[src/rtl/ahb_arb_pkg.sv]
// Shared constants and helpers for the AHB QoS arbiter.
package ahb_arb_pkg;

    // Static priority encoding of the fabric masters; higher value wins.
    localparam int unsigned PRIO_DMA = 0;
    localparam int unsigned PRIO_NET = 1;
    localparam int unsigned PRIO_CIM = 2;
    localparam int unsigned PRIO_CPU = 3;

    localparam int unsigned DEFAULT_AGE_W = 8;
    localparam int unsigned MAX_MASTERS   = 16;

    // Index of the set bit of a one-hot vector (0 when the vector is zero).
    function automatic logic [3:0] onehot_to_idx(input logic [MAX_MASTERS-1:0] oh);
        logic [3:0] idx;
        idx = '0;
        for (int i = 0; i < int'(MAX_MASTERS); i++) begin
            if (oh[i]) begin
                idx = 4'(i);
            end
        end
        return idx;
    endfunction

endpackage

[src/rtl/ahb_rr_pick.sv]
// Rotating first-one selector: first set bit of cand scanning from ptr+1 upward, wrapping.
module ahb_rr_pick #(
    parameter int unsigned N     = 4,
    parameter int unsigned IDX_W = $clog2(N)
) (
    input  logic [N-1:0]     cand,
    input  logic [IDX_W-1:0] ptr,
    output logic [N-1:0]     pick_onehot,
    output logic [IDX_W-1:0] pick_idx,
    output logic             any
);

    logic [IDX_W-1:0] sel;

    // Scan N positions starting just after the pointer; the pointer itself is checked last.
    always_comb begin
        pick_onehot = '0;
        pick_idx    = '0;
        any         = 1'b0;
        sel         = '0;
        for (int unsigned k = 1; k <= N; k++) begin
            sel = IDX_W'((32'(ptr) + k) % N);
            if (!any && cand[sel]) begin
                any              = 1'b1;
                pick_idx         = sel;
                pick_onehot[sel] = 1'b1;
            end
        end
    end

endmodule

[src/rtl/ahb_qos_arbiter.sv]
// AHB master arbiter: registered grants on HREADY, static priority with round-robin tie-break,
// locked-burst ownership and starvation aging.
module ahb_qos_arbiter import ahb_arb_pkg::*; #(
    parameter int unsigned NUM_MASTERS = 4,
    parameter int unsigned PRIO_W      = 2,
    parameter int unsigned AGE_W       = DEFAULT_AGE_W,
    parameter int unsigned IDX_W       = $clog2(NUM_MASTERS)
) (
    input  logic                          clk,
    input  logic                          rst_n,
    input  logic [NUM_MASTERS-1:0]        req,
    input  logic [NUM_MASTERS*PRIO_W-1:0] prio,
    input  logic [NUM_MASTERS-1:0]        lock,
    input  logic                          hready,
    input  logic [AGE_W-1:0]              age_thresh,
    output logic [NUM_MASTERS-1:0]        grant,
    output logic [IDX_W-1:0]              winner,
    output logic                          grant_valid,
    output logic                          boosted
);

    logic [NUM_MASTERS-1:0] grant_q, grant_d;
    logic [IDX_W-1:0]       winner_q, winner_d;
    logic [IDX_W-1:0]       rr_ptr_q, rr_ptr_d;
    logic                   grant_valid_q, grant_valid_d;
    logic                   boosted_q, boosted_d;
    logic [AGE_W-1:0]       age_q [NUM_MASTERS];
    logic [AGE_W-1:0]       age_d [NUM_MASTERS];

    logic [NUM_MASTERS-1:0] starved;
    logic [NUM_MASTERS-1:0] top_prio;
    logic [NUM_MASTERS-1:0] cand;
    logic [PRIO_W-1:0]      max_prio;
    logic                   any_starved;
    logic                   hold_lock;

    logic [NUM_MASTERS-1:0] pick_onehot;
    logic [IDX_W-1:0]       pick_idx;
    logic                   pick_any;

    // Candidate filter: starved requesters outrank everyone, else the highest static priority.
    always_comb begin
        starved  = '0;
        top_prio = '0;
        max_prio = '0;
        for (int i = 0; i < int'(NUM_MASTERS); i++) begin
            starved[i] = req[i] && (age_thresh != '0) && (age_q[i] >= age_thresh);
            if (req[i] && (prio[i*PRIO_W +: PRIO_W] > max_prio)) begin
                max_prio = prio[i*PRIO_W +: PRIO_W];
            end
        end
        for (int i = 0; i < int'(NUM_MASTERS); i++) begin
            top_prio[i] = req[i] && (prio[i*PRIO_W +: PRIO_W] == max_prio);
        end
        any_starved = |starved;
        cand        = any_starved ? starved : top_prio;
    end

    ahb_rr_pick #(
        .N     (NUM_MASTERS),
        .IDX_W (IDX_W)
    ) u_rr_pick (
        .cand        (cand),
        .ptr         (rr_ptr_q),
        .pick_onehot (pick_onehot),
        .pick_idx    (pick_idx),
        .any         (pick_any)
    );

    // The current owner keeps the bus while it still requests with lock asserted.
    assign hold_lock = grant_valid_q && lock[winner_q] && req[winner_q];

    // Next grant state; only an HREADY edge without a held lock takes a new arbitration result.
    always_comb begin
        grant_d       = grant_q;
        winner_d      = winner_q;
        rr_ptr_d      = rr_ptr_q;
        grant_valid_d = grant_valid_q;
        boosted_d     = boosted_q;
        if (hready && !hold_lock) begin
            grant_d       = pick_onehot;
            grant_valid_d = pick_any;
            boosted_d     = pick_any && any_starved;
            // Winner holds its last value when nobody requests so the mux select stays quiet.
            if (pick_any) begin
                winner_d = pick_idx;
                rr_ptr_d = pick_idx;
            end
        end
    end

    // Per-master wait counters: clear when idle or granted, otherwise saturating increment.
    always_comb begin
        for (int i = 0; i < int'(NUM_MASTERS); i++) begin
            age_d[i] = age_q[i];
            if (!req[i] || grant_q[i]) begin
                age_d[i] = '0;
            end else if (age_q[i] != '1) begin
                age_d[i] = age_q[i] + AGE_W'(1);
            end
        end
    end

    // State registers; reset forgets any lock and hands master 0 the first tie-break.
    always_ff @(posedge clk or negedge rst_n) begin
        if (!rst_n) begin
            grant_q       <= '0;
            winner_q      <= '0;
            rr_ptr_q      <= IDX_W'(NUM_MASTERS - 1);
            grant_valid_q <= 1'b0;
            boosted_q     <= 1'b0;
            for (int i = 0; i < int'(NUM_MASTERS); i++) begin
                age_q[i] <= '0;
            end
        end else begin
            grant_q       <= grant_d;
            winner_q      <= winner_d;
            rr_ptr_q      <= rr_ptr_d;
            grant_valid_q <= grant_valid_d;
            boosted_q     <= boosted_d;
            for (int i = 0; i < int'(NUM_MASTERS); i++) begin
                age_q[i] <= age_d[i];
            end
        end
    end

    assign grant       = grant_q;
    assign winner      = winner_q;
    assign grant_valid = grant_valid_q;
    assign boosted     = boosted_q;

    // Grant is one-hot or zero, and the winner index agrees with a live grant.
    a_grant_onehot0 : assert property (@(posedge clk) disable iff (!rst_n) $onehot0(grant_q));
    a_winner_match : assert property (@(posedge clk) disable iff (!rst_n)
        grant_valid_q |-> (winner_q == IDX_W'(onehot_to_idx(MAX_MASTERS'(grant_q)))));

endmodule

[config.mk]
export PLATFORM = ihp-sg13g2
export DESIGN_NAME = ahb_qos_arbiter
export DESIGN_NICKNAME = d
export VERILOG_FILES = /design/src/rtl/ahb_arb_pkg.sv /design/src/rtl/ahb_rr_pick.sv /design/src/rtl/ahb_qos_arbiter.sv
export SDC_FILE = /design/constraint.sdc
export NUM_CORES = 1
export LEC_CHECK = 0
export ABC_AREA = 1
export BUFFER_PORTS_ARGS = -buffer_cell sg13g2_buf_2
export CORE_ASPECT_RATIO = 1.25
export CORE_MARGIN = 35
export CORE_UTILIZATION = 30
export CTS_BUF_LIST = sg13g2_buf_4 sg13g2_buf_8
export DETAILED_ROUTE_END_ITERATION = 8
export GPL_TIMING_DRIVEN = 0
export MAX_ROUTING_LAYER = Metal4
export SLEW_MARGIN = 40
export SYNTH_ARGS = -nofsm -noshare
export SYNTH_HDL_FRONTEND = slang
export SYNTH_SLANG_ARGS = --single-unit
[constraint.sdc]
create_clock -name clk -period 1.6 [get_ports clk]
set_clock_uncertainty 0.2 [all_clocks]
set_input_delay 0.16 -clock clk [delete_from_list [all_inputs] [get_ports clk]]
set_output_delay 0.16 -clock clk [all_outputs]
set_load 0.01 [all_outputs]
==> results.json, run 1 <==
{
  "totalWireLength_mm": 12.76,
  "cts_hold_buffers": 0,
  "yosys.area.top_type_share": 0.3920,
  "r2r-end": "winner[1]",
  "syn-cell-area_um2": 5249,
  "min_path_type": "reg2reg",
  "maxSlewViolCount": 0,
  "synth_fp_nets": 463,
  "wire_per_inst_um": 23.51,
  "fillers": 1114,
  "layout-drive-gt1-share": 0.3020,
  "hold_viol": 0,
  "worst_setup_path_start_kind": "register",
  "crit_path_max_incr_delay_ns": 0.20,
  "grt_pass1_wl_mm": 18.71,
  "topRoutingLayerUsed": "Metal4",
  "worst_slack_ns": -0.4417,
  "worstHoldStart": "age_q[0]",
  "grt_pass1_vias": 2977,
  "vias_per_cell": 5.947,
  "seq_area_frac_synth": 0.3920,
  "n_antenna_cell": 0,
  "multi_input_area_um2": 2988,
  "synth_common_cells": "91 x nand2_1, 63 x nor2_1, 59 x inv_1",
  "place_inst": 480,
  "gp_congestion": 0.6333,
  "yosysMostFrequentCell": "nand2_1",
  "htreeDepth": 3,
  "arrival_ns": 1.89,
  "worst_slew_pin_slew_ns": 0.3426,
  "num_vias": 3229,
  "drv_fanout": 0,
  "yosys.area.top_type": "dfrbpq_1",
  "clk_latency_ns": 0.18,
  "grt_use_total": 0.05452,
  "die_height_um": 217.9,
  "crit_chain": "nor2_2, nor2_2, nor2_2, nand2_1, nand2_2, nand2_2, nand2_2, nand2_2, nand2_2, nand2_2, nor2b_2, nand3_1, nand3_1, nand3_1, nand2_2, nor2_2, buf_2, nand2_2, nand2_2, buf_2, nand2_1, nand2_1",
  "cts_tree": "built",
  "synth-seq-cells": 42,
  "drtPass1Iterations": 4,
  "ys_warn_count": 1,
  "synthCells": 436,
  "cp_top_family": "simple AND/OR/NAND/NOR gates",
  "core_area_um2": 16960,
  "clk_path_buf_depth": 2,
  "max-vdd-ir-drop_uv": 8664,
  "ctsRootBufferMaster": "buf_8",
  "max_cap_viol_count": 0,
  "synth_top_flop_cell": "dfrbpq_1",
  "instances_no_fill": 543,
  "clock-sinks": 42,
  "crit_top_cell": "nand2_2",
  "cts_inserted_buffers": 9,
  "hold_end": "age_q[0]",
  "dr_wl_metal4_um": 620,
  "ys_types": 24,
  "crit_path_end_kind": "register",
  "nNetsFinal": 566,
  "overflow": 0,
  "max_slew_margin": 0.8634,
  "fin_crit_sh": 1.276,
  "drc": 0,
  "die_area_um2": 41030,
  "dr.first_iter.drc_count": 173,
  "fp-row-count": 38,
  "wl_metal2_mm": 6.965,
  "r2r_start": "age_q[11]",
  "p_leak_uw": 0.6823,
  "synthTopCellsByArea": "dfrbpq_1 39%, nand2_1 13%, nor2_1 8.7%",
  "max_freq_mhz": 489.8,
  "synthToLayoutAreaGrowth_pct": 23.95,
  "rsz0062_at_grt": "true",
  "clkTransAtPathRegs_ns": 0.03,
  "place_hpwl_mm": 9.412,
  "setup_violations": 10,
  "tap_cells": 0,
  "ios": 35,
  "violations": "negative setup slack",
  "ant_nets": 0,
  "crit_buf_inv": 2,
  "whs_path_depth": 1,
  "worst_path_max_delay_cell": "dfrbpq_2",
  "worstPathMaxFanout": 5,
  "register_area_um2": 2085,
  "ff2ff_setup_slack_ns": -0.44,
  "setup_tns_ns": -3.795,
  "wl_metal3_mm": 5.178,
  "die_width_um": 188.3,
  "synth_area_per_cell_um2": 12.04,
  "start_util": 0.3095,
  "worst-setup-path-type": "reg2reg",
  "power_density_nw_per_um2": 596.2,
  "outcome": "finished with violations",
  "reg2reg_depth": 22,
  "antenna_found_initial": 0,
  "fin_crit_ns": 2.042,
  "port_buffers": 34,
  "grt_max_degree": 9,
  "required_ns": 1.45
}
==> worst register-to-register path, delay by kind of cell (launching register included) <==
family	cells	stage delay [ns]
flops	1	0.20
buf+inv	2	0.19
simple gates	20	1.33
==> area by class of cell <==
| type | instances | area share |
|---|---|---|
| multi-input cells | 324 | 0.4593 |
| flip-flops and latches | 42 | 0.3204 |
| repair buffers | 92 | 0.1157 |
| inverters | 68 | 0.06414 |
| clock buffers | 9 | 0.03263 |
| clock inverters | 6 | 0.005020 |
| plain buffers | 2 | 0.002789 |
==> flip-flops by register name, summed over array words and instances, names as in the netlist <==
| signal | flops |
|---|---|
| winner | 2 |
| grant_valid | 1 |
| rr_ptr_q | 2 |
| age_q | 32 |
| grant | 4 |
| boosted | 1 |
==> through the flow <==
| step | hold WS (ns) | area [µm²] | util | power (µW) | setup slack (ns) |
|---|---|---|---|---|---|
| 5_1_grt | 0.1054 | 6506 | 0.3836 | 4083 | -0.5451 |
| 6_report | 0.09046 | 6506 | 0.3836 | 3879 | -0.4417 |
| 2_1_floorplan | 0.05701 | 5269 | - | 2491 | -0.1417 |
| 3_3_place_gp | 0.1013 | 5577 | 0.3288 | 2812 | -0.5169 |
| 4_1_cts | 0.1043 | 6183 | 0.3646 | 3693 | -0.3436 |
| 3_5_place_dp | 0.1007 | 5650 | 0.3331 | 2848 | -0.5796 |
==> worst max-delay path by stage <==
stage,startpoint,endpoint,depth (start not counted)
after global routing,age_q[11],rr_ptr_q[0],22
after CTS,age_q[25],rr_ptr_q[0],23
after global placement,age_thresh[2],grant[2],24
after detailed placement,age_thresh[7],grant[2],19
after floorplan,age_q[26],rr_ptr_q[0],23
final,age_q[11],winner[1],22
==> where the power goes <==
part | internal [µW] | switching (µW)
clock network | 425 | 295
registers | 1670 | 85.1
logic | 532 | 873
==> what timing repair did <==
action,in CTS,in global routing
gates resized for setup,21,57
pin swaps,13,24
gates cloned,0,0
setup buffers,30,28
setup endpoints to repair,10,31
==> placed cells by master (no fill, tap or decap), drive strengths merged, types with 3 or more instances in the layout <==
cell / instances
a21o: 3
a21oi: 31
a22oi: 17
buf: 103
dfrbpq: 42
inv: 74
nand2: 106
nand3: 40
nor2: 70
nor2b: 8
nor3: 5
o21ai: 36
==> cell families (layout without fill, tap and decap cells) <==
| family | after synthesis | after routing | synth area share |
|---|---|---|---|
| AND/OR/NAND/NOR | 235 | 235 | 0.3626 |
| XOR/XNOR | 2 | 2 | 0.005531 |
| flip-flops | 42 | 42 | 0.3920 |
| buffers and inverters | 70 | 177 | 0.08055 |
| AO/OA/AOI/OAI | 87 | 87 | 0.1592 |
==> routing by layer <==
layer / global-route usage / vias up
Metal1: - / 1663
Metal4: 0.0004202 / 0
Metal5: - / -
Metal3: 0.05925 / 118
Metal2: 0.1026 / 1448
No activity file was read; power rests on OpenSTA's default activity.
==> run 2: changes to the inputs <==
--- a/config.mk
+++ b/config.mk
@@ -12,7 +12,6 @@
 export CORE_UTILIZATION = 30
 export CTS_BUF_LIST = sg13g2_buf_4 sg13g2_buf_8
 export DETAILED_ROUTE_END_ITERATION = 8
-export GPL_TIMING_DRIVEN = 0
 export MAX_ROUTING_LAYER = Metal4
 export SLEW_MARGIN = 40
 export SYNTH_ARGS = -nofsm -noshare
==> run 2 against run 1 <==
The run still ends with negative setup slack unresolved. Total power down 0.63%. Cell count increased by 15%. Via count is 5.9% higher. Hold slack improved by 0.021 ns. Critical path depth is 1 higher. First-iteration DRC count is 20% higher. Sequential share of layout area down 2.7 points. Routed wire length rose by 2.1%. Non-clock buffer count grew 81. Sequential power barely moved. Die area did not move. Utilization rose by 3.2 points. Critical path type unchanged.
==> results.json, run 2 (synthesized netlist as in run 1, its figures left out) <==
{
  "worst_path_max_delay_cell": "dfrbpq_2",
  "min_path_type": "reg2reg",
  "p_int_uw": 2633,
  "outcome": "finished with violations",
  "gp_congestion": 0.6335,
  "die_area_um2": 41030,
  "worst_slack_ns": -0.4240,
  "postLayoutCoreUtil": 0.4158,
  "clock-sinks": 42,
  "maxSlewViolCount": 0,
  "power_density_nw_per_um2": 546.6,
  "worst_setup_path_start_kind": "register",
  "max-vdd-ir-drop_uv": 11200,
  "p_clk_frac": 0.184,
  "grt_pass1_wl_mm": 20.33,
  "fin_crit_ns": 2.024,
  "n_antenna_cell": 0,
  "place_inst": 586,
  "arrival_ns": 1.88,
  "start_util": 0.3095,
  "overflow": 0,
  "layout-drive-gt1-share": 0.2324,
  "drtPass1Iterations": 4,
  "setup_tns_ns": -3.872,
  "num_vias": 3419,
  "final_common_cell": "buf_1",
  "p_comb_frac": 0.361,
  "core_area_um2": 16960,
  "clk_latency_ns": 0.17,
  "antenna_found_initial": 0,
  "p_leak_uw": 0.6365,
  "place_hpwl_mm": 10.53,
  "clkTransAtPathRegs_ns": 0.03,
  "grt_max_degree": 9,
  "die_height_um": 217.9,
  "cts_inserted_buffers": 9,
  "drv_fanout": 0,
  "dr.first_iter.drc_count": 207,
  "max_freq_mhz": 494.1,
  "fp-row-count": 38,
  "worst_slew_pin_slew_ns": 0.3546,
  "crit_path_end_kind": "register",
  "tap_cells": 0,
  "max_cap_viol_count": 0,
  "p_switching_uw": 1222,
  "drc": 0,
  "cts_tree": "built",
  "switching_share": 0.3169,
  "ctsRootBufferMaster": "buf_8",
  "mostFrequentLayoutCells": "127 x buf_1, 73 x nand2_1, 59 x inv_1",
  "total_power_uw": 3855,
  "violations": "negative setup slack",
  "synthToLayoutAreaGrowth_pct": 34.36,
  "clk_path_buf_depth": 2,
  "rsz0062_at_grt": "true",
  "hold_viol": 0,
  "worstPathMaxFanout": 7,
  "nNetsFinal": 647,
  "worst-setup-path-type": "reg2reg",
  "vias_per_cell": 5.479,
  "setup_violations": 10,
  "crit_chain": "inv_4, nor2_2, nor2_2, nand2_2, nand2_2, nand2_2, nand2_1, nand2_1, nand2_1, nand2_1, nand2_2, nand2_2, nor2b_2, nand3_1, nand3_1, nand3_1, nand2_2, nor2_2, nand2_2, nand2_2, buf_1, nand2_1, nand2_1",
  "crit_path_max_incr_delay_ns": 0.19,
  "wire_per_inst_um": 20.88,
  "dp_slack_ns": -0.4496,
  "instances_no_fill": 624,
  "fin_crit_sh": 1.265,
  "max_slew_margin": 0.8586,
  "regMostFlops": "age_q",
  "totalWireLength_mm": 13.03,
  "port_buffers": 34,
  "p_seq_frac": 0.455,
  "grt_use_total": 0.05757,
  "largest_reg_flops": 32,
  "htreeDepth": 3,
  "die_width_um": 188.3,
  "ant_nets": 0,
  "required_ns": 1.46,
  "ios": 35,
  "crit_top_cell": "nand2_2",
  "grt_pass1_vias": 3332
}
-- run 2: cell count changes in the layout (fill, tap and decap cells not counted), moves of 2 or more --
cell / change
nor2_1: +6
buf_1: +79
nor2_2: -6
dfrbpq_2: -7
nand2_1: +8
dfrbpq_1: +7
nand2_2: -8
buf_4: +2
-- run 2: layout make-up --
class | count | area (µm²)
inverter | 68 | 419.1
multi-input combinational | 324 | 2936
timing repair buffer | 175 | 1381
fill | 1145 | 9908
clock buffer | 9 | 212.3
sequential | 42 | 2072
clock inverter | 6 | 32.66
-- run 2: power groups by stage --
stage,Clock (µW),Combinational (µW),Sequential (µW)
3_3_place_gp,0,1240,1760
4_1_cts,728,1330,1760
2_1_floorplan,0,739,1750
3_5_place_dp,0,1270,1770
6_report,708,1390,1750
5_1_grt,765,1550,1770
-- run 2: critical path, delay by kind of cell, from the launching register on --
family / cells / cell delay (ns)
DFF: 1 / 0.19
buffers and inverters: 2 / 0.12
and+or+nand+nor: 21 / 1.40
-- run 2: timing repair --
item / CTS / global route
hold endpoints to repair: 1 / 0
gates resized for setup: 14 / 40
setup endpoints to repair: 10 / 30
hold buffers: 1 / 0
setup buffers: 12 / 27
pin swaps: 7 / 17
-- run 2: metrics by stage --
stage	hold WS, ns	instance area, µm²
floorplan	0.05701	5269
global placement	0.1056	6450
detailed placement	0.1060	6450
CTS	0.1155	6844
global route	0.1217	7053
finish	0.1116	7053
-- run 2: final timing paths --
| check | end | depth (start not counted) | slack [ns] | from |
|---|---|---|---|---|
| worst max-delay path | rr_ptr_q[1] | 23 | -0.42 | age_q[25] |
| worst min-delay path | boosted | 1 | 0.11 | boosted |
| worst max register to register | rr_ptr_q[1] | 23 | -0.42 | age_q[25] |
| worst min register to register | boosted | 1 | 0.11 | boosted |
| max in group asynchronous | age_q[10] | 4 | 0.39 | rst_n |
| min in group asynchronous | rr_ptr_q[1] | 2 | 0.38 | rst_n |
-- run 2: metal layers --
layer	GRT usage	share of wire	up-vias	wire, µm
Metal2	0.1071	0.55	1502	7152
Metal3	0.06390	0.41	95	5350
Metal5	-	0	-	0
Metal4	0	0.040	0	526
Metal1	-	-	1822	-
==> run 3: changes to the inputs <==
--- a/config.mk
+++ b/config.mk
@@ -8,7 +8,7 @@
 export ABC_AREA = 1
 export BUFFER_PORTS_ARGS = -buffer_cell sg13g2_buf_2
 export CORE_ASPECT_RATIO = 1.25
-export CORE_MARGIN = 35
+export CORE_MARGIN = 20
 export CORE_UTILIZATION = 30
 export CTS_BUF_LIST = sg13g2_buf_4 sg13g2_buf_8
 export DETAILED_ROUTE_END_ITERATION = 8
==> run 3 against run 2 <==
The run still ends with negative setup slack unresolved. Utilization down 0.73 points. Critical path depth decreased by 2. Routed wire length decreased by 3.6%. Cell count fell by 3.0%. Worst setup slack better by 0.013 ns. Via count shrank 0.67%. Cell area shrank 1.7%. Combinational power about the same. Global-route usage grew 2.1 points. Critical endpoint is now grant[3]. Largest cell class unchanged.
==> results.json, run 3 (synthesized netlist as in run 1, its figures left out) <==
{
  "clkTransAtPathRegs_ns": 0.03,
  "ios": 35,
  "gp_congestion": 0.6109,
  "worst_slack_ns": -0.4108,
  "setup_violations": 9,
  "min_path_type": "in2async",
  "grt_pass1_wl_mm": 19.72,
  "worst_slew_pin_slew_ns": 0.3738,
  "fp-row-count": 38,
  "largest_reg_flops": 32,
  "drtPass1Iterations": 4,
  "max_freq_mhz": 497.3,
  "clock-sinks": 42,
  "n_antenna_cell": 0,
  "drc": 0,
  "crit_path_end_kind": "register",
  "start_util": 0.3095,
  "dpl_cell_area_um2": 6378,
  "overflow": 0,
  "max_cap_viol_count": 0,
  "mostFrequentLayoutCells": "113 x buf_1, 71 x nand2_1, 57 x inv_1",
  "max-vdd-ir-drop_uv": 11900,
  "vias_per_cell": 5.613,
  "arrival_ns": 1.86,
  "violations": "negative setup slack",
  "outcome": "finished with violations",
  "die_height_um": 187.9,
  "place_hpwl_mm": 9.849,
  "synthToLayoutAreaGrowth_pct": 32.01,
  "instances_no_fill": 605,
  "clk_latency_ns": 0.18,
  "regMostFlops": "age_q",
  "tap_cells": 0,
  "nNetsFinal": 628,
  "antenna_found_initial": 0,
  "grt_max_degree": 9,
  "ctsRootBufferMaster": "buf_8",
  "dr.first_iter.drc_count": 162,
  "holdWs_ns": 0.01267,
  "cp-startpoint": "age_q[25]",
  "p_leak_uw": 0.6473,
  "r2r_start": "age_q[25]",
  "fin_crit_ns": 2.011,
  "die_area_um2": 29740,
  "final_common_cell": "buf_1",
  "cts_inserted_buffers": 9,
  "grt_pass1_vias": 3342,
  "clk_path_buf_depth": 2,
  "fin_crit_sh": 1.257,
  "die_width_um": 158.3,
  "dp_slack_ns": -0.4459,
  "core_area_um2": 16960,
  "drv_fanout": 0,
  "rsz0062_at_grt": "true",
  "num_vias": 3396,
  "wire_per_inst_um": 20.75,
  "final_area_um2": 6929,
  "grt_use_total": 0.07867,
  "required_ns": 1.45,
  "worst_setup_path_start_kind": "register",
  "hold_viol": 0,
  "worstPathMaxFanout": 5,
  "worst-setup-path-type": "reg2reg",
  "htreeDepth": 3,
  "maxSlewViolCount": 0,
  "max_slew_margin": 0.8509,
  "port_buffers": 34,
  "totalWireLength_mm": 12.56,
  "ant_nets": 0,
  "cts_tree": "built",
  "power_density_nw_per_um2": 559.7,
  "place_inst": 574,
  "layout-drive-gt1-share": 0.2446
}
==> run 3: power by group <==
part / internal [µW] / switching, µW
clock: 425 / 304
combinational: 545 / 841
sequential: 1660 / 98.8
==> run 3: repair_timing <==
action                                  4_1_cts  5_1_grt
pin swaps                                    11       23
setup buffers                                 5       13
endpoints found under the setup margin        9       35
gates cloned                                  0        0
hold buffers                                  0        0
gates resized for setup                      16       43
==> run 3: path summary, 6_finish.rpt <==
kind | endpoint | depth (start not counted) | slack (ns)
setup reg to reg | grant[3] | 21 | -0.41
min in group clk | boosted | 1 | 0.11
setup / recovery | grant[3] | 21 | -0.41
hold reg to reg | boosted | 1 | 0.11
max in group asynchronous | age_q[1] | 3 | 0.78
hold / removal | grant[3] | 1 | 0.01
==> run 3: metrics by stage <==
step	TNS (ns)	total power (µW)	utilization
after CTS	-2.769	3791	0.3954
final	-3.327	3878	0.4085
after floorplan	-0.9902	2491	-
after global placement	-3.320	2987	0.3760
after global routing	-4.882	4104	0.4085
after detailed placement	-3.756	3006	0.3760
==> run 3: layout make-up <==
cell class | count | area [µm²]
timing repair buffer | 156 | 1245
sequential | 42 | 2077
clock buffer | 9 | 212.3
inverter | 68 | 422.8
fill | 1133 | 10030
clock inverter | 6 | 32.66
multi-input combinational | 324 | 2939
==> run 3: per-layer routing <==
metal	wire length [µm]	share of wire	vias to the layer above	GRT usage
Metal4	753	0.060	0	0.002666
Metal2	6672	0.53	1505	0.1431
Metal3	5130	0.41	105	0.08809
Metal1	-	-	1786	-
Metal5	0	0	-	-
==> run 3: worst max-delay path, cell delays in order (launching register included) <==
cell and delay, ns:
dfrbpq_2 0.19, inv_4 0.03, nor2_2 0.03, nor2_2 0.05, nand2_1 0.05, nand2_1 0.04, nand2_1 0.05, nand2_1 0.04
nand2_2 0.06, nand2_2 0.04, nand2_2 0.05, nand2_2 0.04, nand2_2 0.04, nor2b_2 0.10, nand3_1 0.12, nand3_1 0.07
nand2_1 0.10, nand2_2 0.08, nand3_1 0.16, nor3_1 0.19, nor2_2 0.08, a21oi_2 0.08
